--- src/rtl/cla_pipe_pkg.sv ---
// Shared types and elaboration helpers for the pipelined carry-lookahead adder.
package cla_pipe_pkg;

  // Upper bound on WIDTH; the stage register struct is sized to this.
  localparam int unsigned CLA_MAX_W = 64;

  function automatic int unsigned group_count(input int unsigned width, input int unsigned group);
    return width / group;
  endfunction

  function automatic int unsigned slice_width(input int unsigned width, input int unsigned stages);
    return width / stages;
  endfunction

  function automatic bit params_ok(input int unsigned width, input int unsigned group,
                                   input int unsigned stages);
    if (width == 0 || group == 0 || stages == 0) return 1'b0;
    if (width > CLA_MAX_W) return 1'b0;
    if ((width % group) != 0) return 1'b0;
    if (stages > (width / group)) return 1'b0;
    return ((width / group) % stages) == 0;
  endfunction

  typedef struct packed {
    logic                 valid;
    logic                 carry;
    logic                 a_msb;
    logic                 b_msb;
    logic [CLA_MAX_W-1:0] sum;
    logic [CLA_MAX_W-1:0] g;
    logic [CLA_MAX_W-1:0] p;
  } stage_t;

endpackage

--- src/rtl/cla_pipe_adder_group.sv ---
// GROUP-bit lookahead cell: in-group carries from c_i, plus group generate/propagate.
module cla_group #(
  parameter int unsigned GROUP = 4
) (
  input  logic [GROUP-1:0] g_i,
  input  logic [GROUP-1:0] p_i,
  input  logic             c_i,
  output logic [GROUP-1:0] sum_o,
  output logic             gm_o,
  output logic             pm_o
);

  logic [GROUP-1:0] carry;
  logic             gm_acc;

  always_comb begin : carries
    carry[0] = c_i;
    for (int i = 1; i < GROUP; i++) begin
      carry[i] = g_i[i-1] | (p_i[i-1] & carry[i-1]);
    end
  end

  // Kept apart from the carry block so gm/pm never appear to depend on c_i.
  always_comb begin : group_gen
    gm_acc = 1'b0;
    for (int i = 0; i < GROUP; i++) begin
      gm_acc = g_i[i] | (p_i[i] & gm_acc);
    end
  end

  assign sum_o = p_i ^ carry;
  assign gm_o  = gm_acc;
  assign pm_o  = &p_i;

endmodule

--- src/rtl/cla_pipe_adder.sv ---
// Pipelined CLA adder/subtractor with valid/ready on both sides.
// Define CLA_PIPE_SUB_EN to honour the sub input; otherwise it is ignored.
module cla_pipe_adder
  import cla_pipe_pkg::*;
#(
  parameter int unsigned WIDTH  = 32,
  parameter int unsigned GROUP  = 4,
  parameter int unsigned STAGES = 2
) (
  input  logic             clk,
  input  logic             rst,
  input  logic             in_valid,
  output logic             in_ready,
  input  logic [WIDTH-1:0] a,
  input  logic [WIDTH-1:0] b,
  input  logic             ci,
  input  logic             sub,
  output logic             out_valid,
  input  logic             out_ready,
  output logic [WIDTH-1:0] s,
  output logic             co,
  output logic             ovf,
  output logic             zero
);

  localparam int unsigned NG  = group_count(WIDTH, GROUP);
  localparam int unsigned GPS = NG / STAGES;
  localparam int unsigned SW  = slice_width(WIDTH, STAGES);
  localparam int unsigned L   = STAGES - 1;

  if (!params_ok(WIDTH, GROUP, STAGES)) begin : g_param_check
    $error("cla_pipe_adder: illegal WIDTH/GROUP/STAGES combination");
  end

  logic [WIDTH-1:0] b_eff;
  logic             ci_eff;

`ifdef CLA_PIPE_SUB_EN
  assign b_eff  = sub ? ~b : b;
  assign ci_eff = sub ? ~ci : ci;
`else
  logic unused_sub;
  assign unused_sub = sub;
  assign b_eff      = b;
  assign ci_eff     = ci;
`endif

  stage_t        in_stage;
  stage_t        src  [STAGES];
  stage_t        st_d [STAGES];
  stage_t        st_q [STAGES];
  logic [STAGES:0] ready;
  logic          ovf_d, zero_d, ovf_q, zero_q;

  always_comb begin : in_pack
    in_stage       = '0;
    in_stage.valid = in_valid;
    in_stage.carry = ci_eff;
    in_stage.a_msb = a[WIDTH-1];
    in_stage.b_msb = b_eff[WIDTH-1];
    in_stage.g     = CLA_MAX_W'(a & b_eff);
    in_stage.p     = CLA_MAX_W'(a ^ b_eff);
  end

  assign src[0]        = in_stage;
  assign ready[STAGES] = out_ready;
  assign in_ready      = ready[0] & ~rst;

  for (genvar k = 0; k < STAGES; k++) begin : g_stage
    logic [GPS-1:0]       gm_s, pm_s, c_s;
    logic [SW-1:0]        sum_s;
    logic                 cout_s;
    logic [CLA_MAX_W-1:0] slice_ext;
    stage_t               nxt;

    if (k > 0) begin : g_link
      assign src[k] = st_q[k-1];
    end

    for (genvar j = 0; j < GPS; j++) begin : g_grp
      cla_group #(.GROUP(GROUP)) u_grp (
        .g_i   (src[k].g[k*SW + j*GROUP +: GROUP]),
        .p_i   (src[k].p[k*SW + j*GROUP +: GROUP]),
        .c_i   (c_s[j]),
        .sum_o (sum_s[j*GROUP +: GROUP]),
        .gm_o  (gm_s[j]),
        .pm_o  (pm_s[j])
      );
    end

    // Second-level lookahead seeded by the carry arriving with this stage's data.
    always_comb begin : lookahead
      logic c_run;
      c_run = src[k].carry;
      c_s   = '0;
      for (int j = 0; j < GPS; j++) begin
        c_s[j] = c_run;
        c_run  = gm_s[j] | (pm_s[j] & c_run);
      end
      cout_s = c_run;
    end

    always_comb begin : next_stage
      slice_ext             = '0;
      slice_ext[k*SW +: SW] = sum_s;
      nxt                   = src[k];
      nxt.carry             = cout_s;
      nxt.sum               = src[k].sum | slice_ext;
    end

    assign st_d[k]  = nxt;
    assign ready[k] = ~st_q[k].valid | ready[k+1];

    // Bubbles only clear the valid bit so held data stays quiet.
    always_ff @(posedge clk) begin
      if (rst) begin
        st_q[k] <= '0;
      end else if (ready[k]) begin
        if (st_d[k].valid) begin
          st_q[k] <= st_d[k];
        end else begin
          st_q[k].valid <= 1'b0;
        end
      end
    end
  end

  always_comb begin : flags
    zero_d = ~|st_d[L].sum;
    ovf_d  = (st_d[L].b_msb == st_d[L].a_msb) && (st_d[L].sum[WIDTH-1] != st_d[L].a_msb);
  end

  // Flags are registered alongside the final stage so every output is a flop.
  always_ff @(posedge clk) begin
    if (rst) begin
      ovf_q  <= 1'b0;
      zero_q <= 1'b0;
    end else if (ready[L] && st_d[L].valid) begin
      ovf_q  <= ovf_d;
      zero_q <= zero_d;
    end
  end

  assign out_valid = st_q[L].valid;
  assign s         = st_q[L].sum[WIDTH-1:0];
  assign co        = st_q[L].carry;
  assign ovf       = ovf_q;
  assign zero      = zero_q;

endmodule

--- config.mk ---
export PLATFORM = ihp-sg13g2
export DESIGN_NAME = cla_pipe_adder
export DESIGN_NICKNAME = d
export VERILOG_FILES = /design/src/rtl/cla_pipe_pkg.sv /design/src/rtl/cla_pipe_adder_group.sv /design/src/rtl/cla_pipe_adder.sv
export SDC_FILE = /design/constraint.sdc
export NUM_CORES = 1
export LEC_CHECK = 0
export ABC_AREA = 1
export BUFFER_PORTS_ARGS = -buffer_cell sg13g2_buf_4
export CAP_MARGIN = 20
export CORE_ASPECT_RATIO = 0.6
export CORE_MARGIN = 20
export CORE_UTILIZATION = 48
export CTS_CLUSTER_SIZE = 6
export DETAILED_ROUTE_END_ITERATION = 16
export PLACE_DENSITY = 0.74
export SYNTH_ARGS = -nofsm -noshare
export SYNTH_HDL_FRONTEND = slang
export SYNTH_SLANG_ARGS = --single-unit
export TNS_END_PERCENT = 50
--- constraint.sdc ---
create_clock -name clk -period 1.7 [get_ports clk]
set_clock_uncertainty 0.2 [all_clocks]
set_input_delay 0.255 -clock clk [delete_from_list [all_inputs] [get_ports clk]]
set_output_delay 0.255 -clock clk [all_outputs]
set_load 0.01 [all_outputs]
==> impl_metrics.ini, run 1 <==
[status]
status = finished, violations left
violations = max-fanout violations, negative setup slack

[worst_setup_path]
crit_arrival_ps = 2030
reg2reg_to = zero$_SDFFE_PP0P_
crit_path_start_kind = register
reg2reg_from = st_q[0][16]$_SDFFCE_PN0P_
rrSetupSlack_ps = -340
cpPeakStageDelay_ps = 190
crit_path_end_kind = register
path_max_fanout = 3
crit_family = simple AND/OR/NAND/NOR gates
crit_required_ps = 1680
cpMostUsedCell = nand2_2
ff2ff_path_depth = 25
worstSetupPathType = reg -> reg
crit_buf_inv = 0
slowest_stage = dfrbpq_2

[clock_tree]
cts_tree = done
clock_sinks = 88
htreeDepth = 4
clk_pin_slew_ps = 30
cts-root-buf = buf_8
clk_latency_ps = 300
numCtsBuffers = 17
cts_buffer_depth = 2

[layout]
final_cells = 908
layout-drive-gt1-share_pct = 23.24
syn_to_final_growth_pct = 55.32
finish.utilization_pct = 77.19
final_area_um2 = 12780
antenna-diode-count = 0
nets = 972

[route]
drt_iter0_drc = 207
drcViolationCount = 0
wl_per_cell_um = 21.64
vias_per_cell = 5.030
dr.pass1.iters = 4
routed_wl_mm = 19.65
vias = 4567
ant_nets = 0

[grt]
metal2_usage_pct = 22.26
grt.total_usage_pct = 8.881
grt_pass1_wl_mm = 29.83
grt_overflow_total = 0
grt_start_max_net_pins = 17
antenna_found_initial = 0
grt_pass1_vias = 4714
grt.metal4_usage_pct = 0.2639
grt_busiest_layer = Metal2
globalRoutemetal3Util_pct = 14.12

[logic_synthesis]
synthXorXnorAreaFrac_pct = 5.292
yosysMostFrequentCell = o21ai_1
synth.largest_area_cell = dfrbpq_1
yosys-top-cells-area = dfrbpq_1 52%, o21ai_1 12%, nand2_1 7.7%, nand2_2 4.8%, inv_1 4.4%
avgSynthCellArea_um2 = 15.38
syn_inst = 535
syn-cell-area_um2 = 8228
synth_comb_area_leader = simple AND/OR/NAND/NOR gates
synthTopCellsByCount = 107 x o21ai_1, 88 x dfrbpq_1, 87 x nand2_1
yosysTopAreaCellShare_pct = 52.39
yosys.area_share.simple_pct = 19.80
synth_ff_type = dfrbpq_1
synth_warnings = 1
synth_cell_types = 25
synth-compound-area-share_pct = 16.01
synth.area.mux_share_pct = 0
synth-seq-area-share_pct = 52.39
ys_ff_latch = 88

[sta]
max_slew_margin_pct = 89.05
finalSetupTns_ps = -3010
slew_viol_final = 0
whs_ps = 79.13
finalHoldViolCount = 0
rsz0062_at_grt = true
finalCritPeriodShare_pct = 120.3
setup_viol = 16
tightest_slew_ps = 274.6
fin_ws_ps = -344.6
drv_fanout = 1
max_freq_mhz = 489.1
fin_crit_ps = 2045

[placed_design]
port_buffers = 105
dp.cells = 817
place_area_um2 = 11100
dp_hpwl_mm = 15.01
gp_congestion = 0.5292

[die]
tap-cell-count = 0
start_util_pct = 49.69
ios = 107
coreArea_um2 = 16560
row_count = 26
die-area_um2 = 29560
die_h_um = 141.4
die_w_um = 209.0

[pwr]
p_leak_nw = 343.1
power_density_nw_per_um2 = 465.1
ir_drop_uv = 8425

[run]
cap_viol_max_count = 0

[min_path]
min_to = st_q[0][128]$_SDFFCE_PN0P_
hold_path_depth = 4
hold_path.startpoint = ci
hold_path_class = in -> reg
-- area by class of cell --
type	instances	area, µm²
flip-flops and latches	88	4315
fillers	706	3778
tie cells	88	638.7
inverters	69	393.7
repair buffers	276	3150
multi-input cells	362	3491
clock buffers	17	749.3
clock inverters	8	43.55
-- through the flow --
stage,total power [mW],worst slack [ps]
2_1_floorplan,3.424,-197.7
3_3_place_gp,3.755,-345.6
3_5_place_dp,3.782,-481.9
4_1_cts,5.922,-342.1
5_1_grt,6.140,-487.4
6_report,5.945,-344.6
-- cells by family after synthesis --
kind of cell / count (synthesis)
and+or+nand+nor: 189
AOI/OAI and AO/OA: 143
DFF: 88
buffers and inverters: 84
xor gates and xnor gates: 30
other: 1
-- what timing repair did --
| action | CTS | global route |
|---|---|---|
| endpoints found under the setup margin | 14 | 30 |
| setup buffers | 15 | 24 |
| hold buffers | 32 | 0 |
| pin swaps | 7 | 12 |
| resized for setup | 5 | 18 |
| hold endpoints to repair | 31 | 0 |
-- power breakdown --
group / total [mW] / internal (mW) / switching (mW)
logic: 0.832 / 0.406 / 0.426
clock network: 2.06 / 1.42 / 0.640
registers: 3.05 / 3.00 / 0.0511
-- worst max path at each step --
stage | slack, ps | endpoint | startpoint | cells past startpoint
2_1_floorplan | -200 | st_q[0][143]$_SDFFCE_PN0P_ | a[0] | 26
3_3_place_gp | -350 | zero$_SDFFE_PP0P_ | out_ready | 15
3_5_place_dp | -480 | zero$_SDFFE_PP0P_ | out_ready | 15
4_1_cts | -340 | zero$_SDFFE_PP0P_ | st_q[0][16]$_SDFFCE_PN0P_ | 25
5_1_grt | -490 | zero$_SDFFE_PP0P_ | st_q[0][16]$_SDFFCE_PN0P_ | 28
6_report | -340 | zero$_SDFFE_PP0P_ | st_q[0][16]$_SDFFCE_PN0P_ | 25
-- per-layer routing --
metal   up-vias  routed length [µm]
Metal4        2                 819
Metal5        -                  38
Metal1     2462                   -
Metal2     1976               10190
Metal3      127                8602
-- tightest hold or removal path: stages --
cell	delay, ps
buf_8	50
buf_1	70
o21ai_1	80
o21ai_1	50
-- registers in the layout, indices dropped and copies added, names as in the netlist --
signal,count
zero,1
ovf,1
st_q,86
-- cell usage in the layout (no fill, tap or decap) --
cell type	count
a21oi_1	27
buf_1	125
nand4_1	6
a221oi_1	1
a21o_1	4
xnor2_1	17
a21oi_2	4
inv_2	4
nor2_2	4
nand2_2	54
nor3_1	3
xor2_1	13
dlygate4sd3_1	32
nand2_1	69
dfrbpq_2	2
buf_4	103
tiehi	88
nor3_2	1
inv_1	71
nand2b_1	2
or2_2	3
nor4_2	1
buf_2	12
buf_16	17
nand3_1	20
dfrbpq_1	86
nor2_1	10
o21ai_1	107
nor4_1	2
nor2b_1	14
inv_4	2
buf_8	4
Power figures use the tool's default switching activity.
==> run 2, diff against run 1 <==
CORE_UTILIZATION = 50   (was 48)
PLACE_DENSITY = 0.76   (was 0.74)
SETUP_SLACK_MARGIN = 0.15   (was default)
==> run 2 against run 1 <==
- register-to-register slack got worse by 40 ps
- the run still ends with max-fanout violations, negative setup slack unresolved
- via count increased by 7.7%
- sequential cell count unchanged
- clock power increased by 5%
- power is 2.3% higher
==> impl_metrics.ini, run 2 (synthesized netlist as in run 1, its figures left out) <==
[layout]
finish.utilization_pct = 84.05
antenna-diode-count = 0
layout-drive-gt1-share_pct = 24.79
nets = 997
final_common_cell = buf_1
final_cell_mix = 144 x buf_1, 107 x o21ai_1, 103 x buf_4
largest_register = st_q
largest_register_ff_count = 86
fillers = 557
syn_to_final_growth_pct = 59.38
final_cells = 940
final_area_um2 = 13110

[worst_setup_path]
ff2ff_path_depth = 26
cpPeakStageDelay_ps = 180
crit_arrival_ps = 2080
cpMostUsedCell = nand2_2
worstSetupStartpoint = st_q[0][16]$_SDFFCE_PN0P_
reg2reg_to = zero$_SDFFE_PP0P_
cp.depth = 26
setup.worst_path.end = zero$_SDFFE_PP0P_
crit_path_end_kind = register
path_max_fanout = 2
crit_buf_inv = 1
slowest_stage = dfrbpq_2
crit_required_ps = 1690
crit_path_start_kind = register
rrSetupSlack_ps = -390
crit_family = simple AND/OR/NAND/NOR gates
reg2reg_from = st_q[0][16]$_SDFFCE_PN0P_
worstSetupPathType = reg -> reg

[route]
routed_wl_mm = 21.86
drt_iter0_drc = 360
vias = 4917
drcViolationCount = 0
metal4_length_mm = 1.175
ant_nets = 0
vias_per_cell = 5.231
metal2Wirelength_mm = 11.53
dr_wl_metal3_mm = 9.153
dr.pass1.iters = 5
wl_per_cell_um = 23.25

[sta]
tightest_slew_ps = 280.4
finalCritPeriodShare_pct = 122.7
finalSetupTns_ps = -4556
finalHoldViolCount = 0
slew_viol_final = 0
max_freq_mhz = 479.6
drv_fanout = 1
setup_viol = 19
rsz0062_at_grt = true
fin_ws_ps = -385.3
fin_crit_ps = 2085
max_slew_margin_pct = 88.82
whs_ps = 76.59

[clock_tree]
cts-root-buf = buf_8
cts_tree = done
clk_latency_ps = 310
numCtsBuffers = 17
clk_pin_slew_ps = 30
cts_buffer_depth = 2
htreeDepth = 4
clock_sinks = 88

[pwr]
power_density_nw_per_um2 = 463.7
ir_drop_uv = 12550
p_total_mw = 6.081
p_leak_nw = 279.2

[grt]
grt_pass1_wl_mm = 32.91
grt_start_max_net_pins = 17
grt_pass1_vias = 4981
antenna_found_initial = 0
grt_overflow_total = 0
grt.total_usage_pct = 10.17

[min_path]
hold_path_class = in -> reg
hold_path.startpoint = out_ready

[die]
row_count = 25
start_util_pct = 52.73
die_h_um = 139.4
tap-cell-count = 0
die_w_um = 205.6
coreArea_um2 = 15600
ios = 107
die-area_um2 = 28660

[placed_design]
dp.cells = 819
port_buffers = 105
dp_hpwl_mm = 15.39
gp_congestion = 0.5171
pre_cts_ws_ps = -532.6
place_area_um2 = 11100

[status]
violations = max-fanout violations, negative setup slack
status = finished, violations left

[run]
cap_viol_max_count = 0
run 2: report_power, final:
group	internal (mW)	total, mW	switching (mW)
registers	3.00	3.05	0.0527
logic	0.426	0.873	0.447
clock network	1.47	2.16	0.686
run 2: worst min path at each step:
stage | depth (start not counted) | slack (ps) | endpoint
detailed placement | 2 | 90 | st_q[1][132]$_SDFFCE_PN0P_
global placement | 2 | 80 | st_q[1][154]$_SDFFCE_PN0P_
finish | 4 | 80 | st_q[1][195]$_SDFFCE_PP0P_
floorplan | 2 | 70 | st_q[0][143]$_SDFFCE_PN0P_
CTS | 4 | 60 | st_q[1][195]$_SDFFCE_PP0P_
global route | 4 | 80 | st_q[1][195]$_SDFFCE_PP0P_
run 2: timing repair:
item,4_1_cts,5_1_grt
hold buffers,32,0
pin swaps,20,10
endpoints found under the hold margin,32,0
setup buffers,50,7
resized for setup,20,28
endpoints found under the setup margin,22,54
run 2: per-layer routing:
metal	vias to the layer above	track usage, %	share of wire (%)
Metal2	2185	25.49	53
Metal4	0	0.2980	5.4
Metal3	207	16.04	42
Metal5	-	0	0
Metal1	2525	-	-
run 2: area by class of cell:
class | count | area, µm² | area share [%]
timing repair buffer | 301 | 3391 | 25.86
inverter | 69 | 395.5 | 3.016
sequential | 88 | 4315 | 32.90
tie | 88 | 638.7 | 4.870
clock buffer | 24 | 800.2 | 6.101
multi-input combinational | 362 | 3531 | 26.92
clock inverter | 8 | 43.55 | 0.3320
run 2: worst register-to-register path, stage by stage (launching register included):
cell,delay (ps)
dfrbpq_2,180
nand2_2,40
nand2_2,60
nand2_2,40
nand2_2,60
nand2_2,40
nand2_2,60
nand2_2,40
nand2_2,50
nand2_2,40
nand2_2,60
nand2_2,40
nand2_2,60
nand2_2,40
nand2_2,50
nand2_2,40
nand2_2,60
buf_2,90
nand2_2,30
nand2_2,70
xnor2_1,130
nand4_1,140
nor2_2,100
nand4_1,110
nor2_1,80
nand2_1,60
nand2_1,30
==> run 3, diff against run 2 <==
CORE_UTILIZATION = 51   (was 50)
SYNTH_HIERARCHICAL = 1   (was default)
==> run 3 against run 2 <==
- the flow still finishes with violations (max-fanout violations, negative setup slack)
- via count grew 0.53%
- count of clock-buffer cells in the layout decreased by 7
- maximum frequency grew 12%
- critical path type unchanged
- largest power group unchanged
==> impl_metrics.ini, run 3 <==
[status]
status = finished, violations left
violations = max-fanout violations, negative setup slack

[logic_synthesis]
synth-seq-area-share_pct = 46.56
ys_ff_latch = 88
yosysTopAreaCellShare_pct = 46.56
avgSynthCellArea_um2 = 13.84
syn-cell-area_um2 = 9259
synth_cell_types = 24
synth_warnings = 11
synth.largest_area_cell = dfrbpq_1
synthTopCellsByCount = 164 x nand2_1, 121 x inv_1, 88 x dfrbpq_1
yosys-top-cells-area = dfrbpq_1 47%, nand2_1 13%, o21ai_1 8.3%, inv_1 7.1%, nand2_2 6.7%
synth_ff_type = dfrbpq_1
syn_inst = 669
yosysMostFrequentCell = nand2_1

[grt]
grt_pass1_wl_mm = 31.94
grt_start_max_net_pins = 17
grt.total_usage_pct = 8.764
grt_pass1_vias = 5253
grt_overflow_total = 0
antenna_found_initial = 0

[clock_tree]
cts_tree = done
htreeDepth = 4
clk_latency_ps = 300
clk_pin_slew_ps = 30
cts_buffer_depth = 2
cts-root-buf = buf_8
numCtsBuffers = 17
clock_sinks = 88

[layout]
final_cell_mix = 143 x nand2_1, 126 x inv_1, 102 x buf_4
antenna-diode-count = 0
nets = 1080
fillers = 683
final_common_cell = nand2_1
largest_register = st_q
largest_register_ff_count = 86
syn_to_final_growth_pct = 48.58
final_area_um2 = 13760
layout-drive-gt1-share_pct = 23.43

[route]
routed_wl_mm = 19.92
drcViolationCount = 0
vias = 4943
vias_per_cell = 4.865
wl_per_cell_um = 19.61
ant_nets = 0
drt_iter0_drc = 210
dr.pass1.iters = 4

[die]
ios = 107
die_h_um = 144.4
coreArea_um2 = 17080
die_w_um = 213.9
start_util_pct = 54.22
row_count = 26
die-area_um2 = 30890
tap-cell-count = 0

[worst_setup_path]
crit_path_end_kind = register
path_cells = nand3_1 -> nand2_1 -> a21o_1 -> inv_2 -> nand2_2 -> nand2_2 -> nand2_2 -> nand2_2 -> nand2_2 -> nand2_2 -> nand2_2 -> nand2_2 -> nand2_2 -> nand2_2 -> nand3_1 -> nand2_2 -> inv_2 -> nand3b_1 -> nor3_2 -> nand3_1 -> o21ai_1
ff2ff_path_depth = 21
cpMostUsedCell = nand2_2
rrSetupSlack_ps = -150
slowest_stage = dfrbpq_2
reg2reg_to = zero$_SDFFE_PP0P_
crit_required_ps = 1660
reg2reg_from = st_q[0][18]$_SDFFCE_PN0P_
crit_path_start_kind = register
worstSetupPathType = reg -> reg
crit_arrival_ps = 1820
cpPeakStageDelay_ps = 210
crit_family = simple AND/OR/NAND/NOR gates
path_max_fanout = 4
crit_buf_inv = 2

[sta]
finalCritPeriodShare_pct = 109.0
fin_crit_ps = 1854
fin_ws_ps = -153.8
slew_viol_final = 0
max_freq_mhz = 539.4
finalHoldViolCount = 0
setup_viol = 3
max_slew_margin_pct = 89.91
rsz0062_at_grt = true
drv_fanout = 1
tightest_slew_ps = 253.0

[min_path]
hold_path.startpoint = in_valid
hold_path_class = in -> reg
hold_path_depth = 5
min_to = st_q[0][194]$_SDFFCE_PN0P_

[pwr]
ir_drop_uv = 9562
power_density_nw_per_um2 = 431.9
p_total_mw = 5.942
p_leak_nw = 329.9

[placed_design]
gp_congestion = 0.5104
dp_hpwl_mm = 15.04
port_buffers = 105
place_area_um2 = 11910

[run]
cap_viol_max_count = 0
-- run 3: how the worst max path moves through the flow --
stage | start | end | slack (ps) | cells after the start
detailed placement | st_q[0][81]$_SDFFCE_PN0P_ | zero$_SDFFE_PP0P_ | -180 | 22
global placement | st_q[0][18]$_SDFFCE_PN0P_ | zero$_SDFFE_PP0P_ | -140 | 22
floorplan | st_q[0][18]$_SDFFCE_PN0P_ | zero$_SDFFE_PP0P_ | -40 | 22
finish | st_q[0][18]$_SDFFCE_PN0P_ | zero$_SDFFE_PP0P_ | -150 | 21
global route | st_q[0][18]$_SDFFCE_PN0P_ | zero$_SDFFE_PP0P_ | -330 | 21
CTS | st_q[0][81]$_SDFFCE_PN0P_ | zero$_SDFFE_PP0P_ | -120 | 22
-- run 3: cell families after synthesis --
family / after synthesis / synth area share [%]
and+or+nand+nor: 283 / 25.55
buffers and inverters: 148 / 10.23
AOI/OAI and AO/OA: 105 / 10.68
DFF: 88 / 46.56
xor gates and xnor gates: 44 / 6.898
other: 1 / 0.07839
-- run 3: tightest hold or removal path, stage by stage --
cell,delay (ps)
buf_4,60
nand2_2,50
inv_4,50
nand2_1,40
nand2_1,40
-- run 3: repair_timing --
item                                    4_1_cts  5_1_grt
hold endpoints to repair                     33        0
hold buffers                                 47        0
resized for setup                             8       26
setup buffers                                 7        7
endpoints found under the setup margin        5       22
pin swaps                                     4        6
-- run 3: final cells by class --
| type | instances | area [µm²] | share of cell area (%) |
|---|---|---|---|
| clock buffers | 17 | 749.3 | 5.447 |
| clock inverters | 8 | 43.55 | 0.3165 |
| inverters | 132 | 751.2 | 5.460 |
| multi-input cells | 432 | 4102 | 29.82 |
| flip-flops and latches | 88 | 4318 | 31.39 |
| tie cells | 88 | 638.7 | 4.643 |
| repair buffers | 251 | 3153 | 22.92 |
-- run 3: stage by stage --
stage	util, %	instances	TNS (ps)	setup slack, ps	hold slack, ps
finish	80.56	1016	-391.8	-153.8	31.13
global route	80.56	1016	-1094	-328.8	41.12
CTS	79.53	1009	-268.1	-122.4	19.92
global placement	69.76	930	-334.1	-135.5	76.98
floorplan	-	756	-38.39	-38.39	65.84
detailed placement	69.76	930	-745.7	-182.4	79.78
-- run 3: report_power, final --
group,internal (mW),switching [mW]
clock,1.42,0.649
combinational,0.416,0.414
sequential,2.98,0.0592
total,4.82,1.12
-- run 3: metal layers --
layer / wire (µm) / share of wire (%) / GRT usage, %
Metal2: 11210 / 56 / 22.54
Metal3: 8208 / 41 / 13.44
Metal4: 503 / 2.5 / 0
Metal5: 0 / 0 / 0
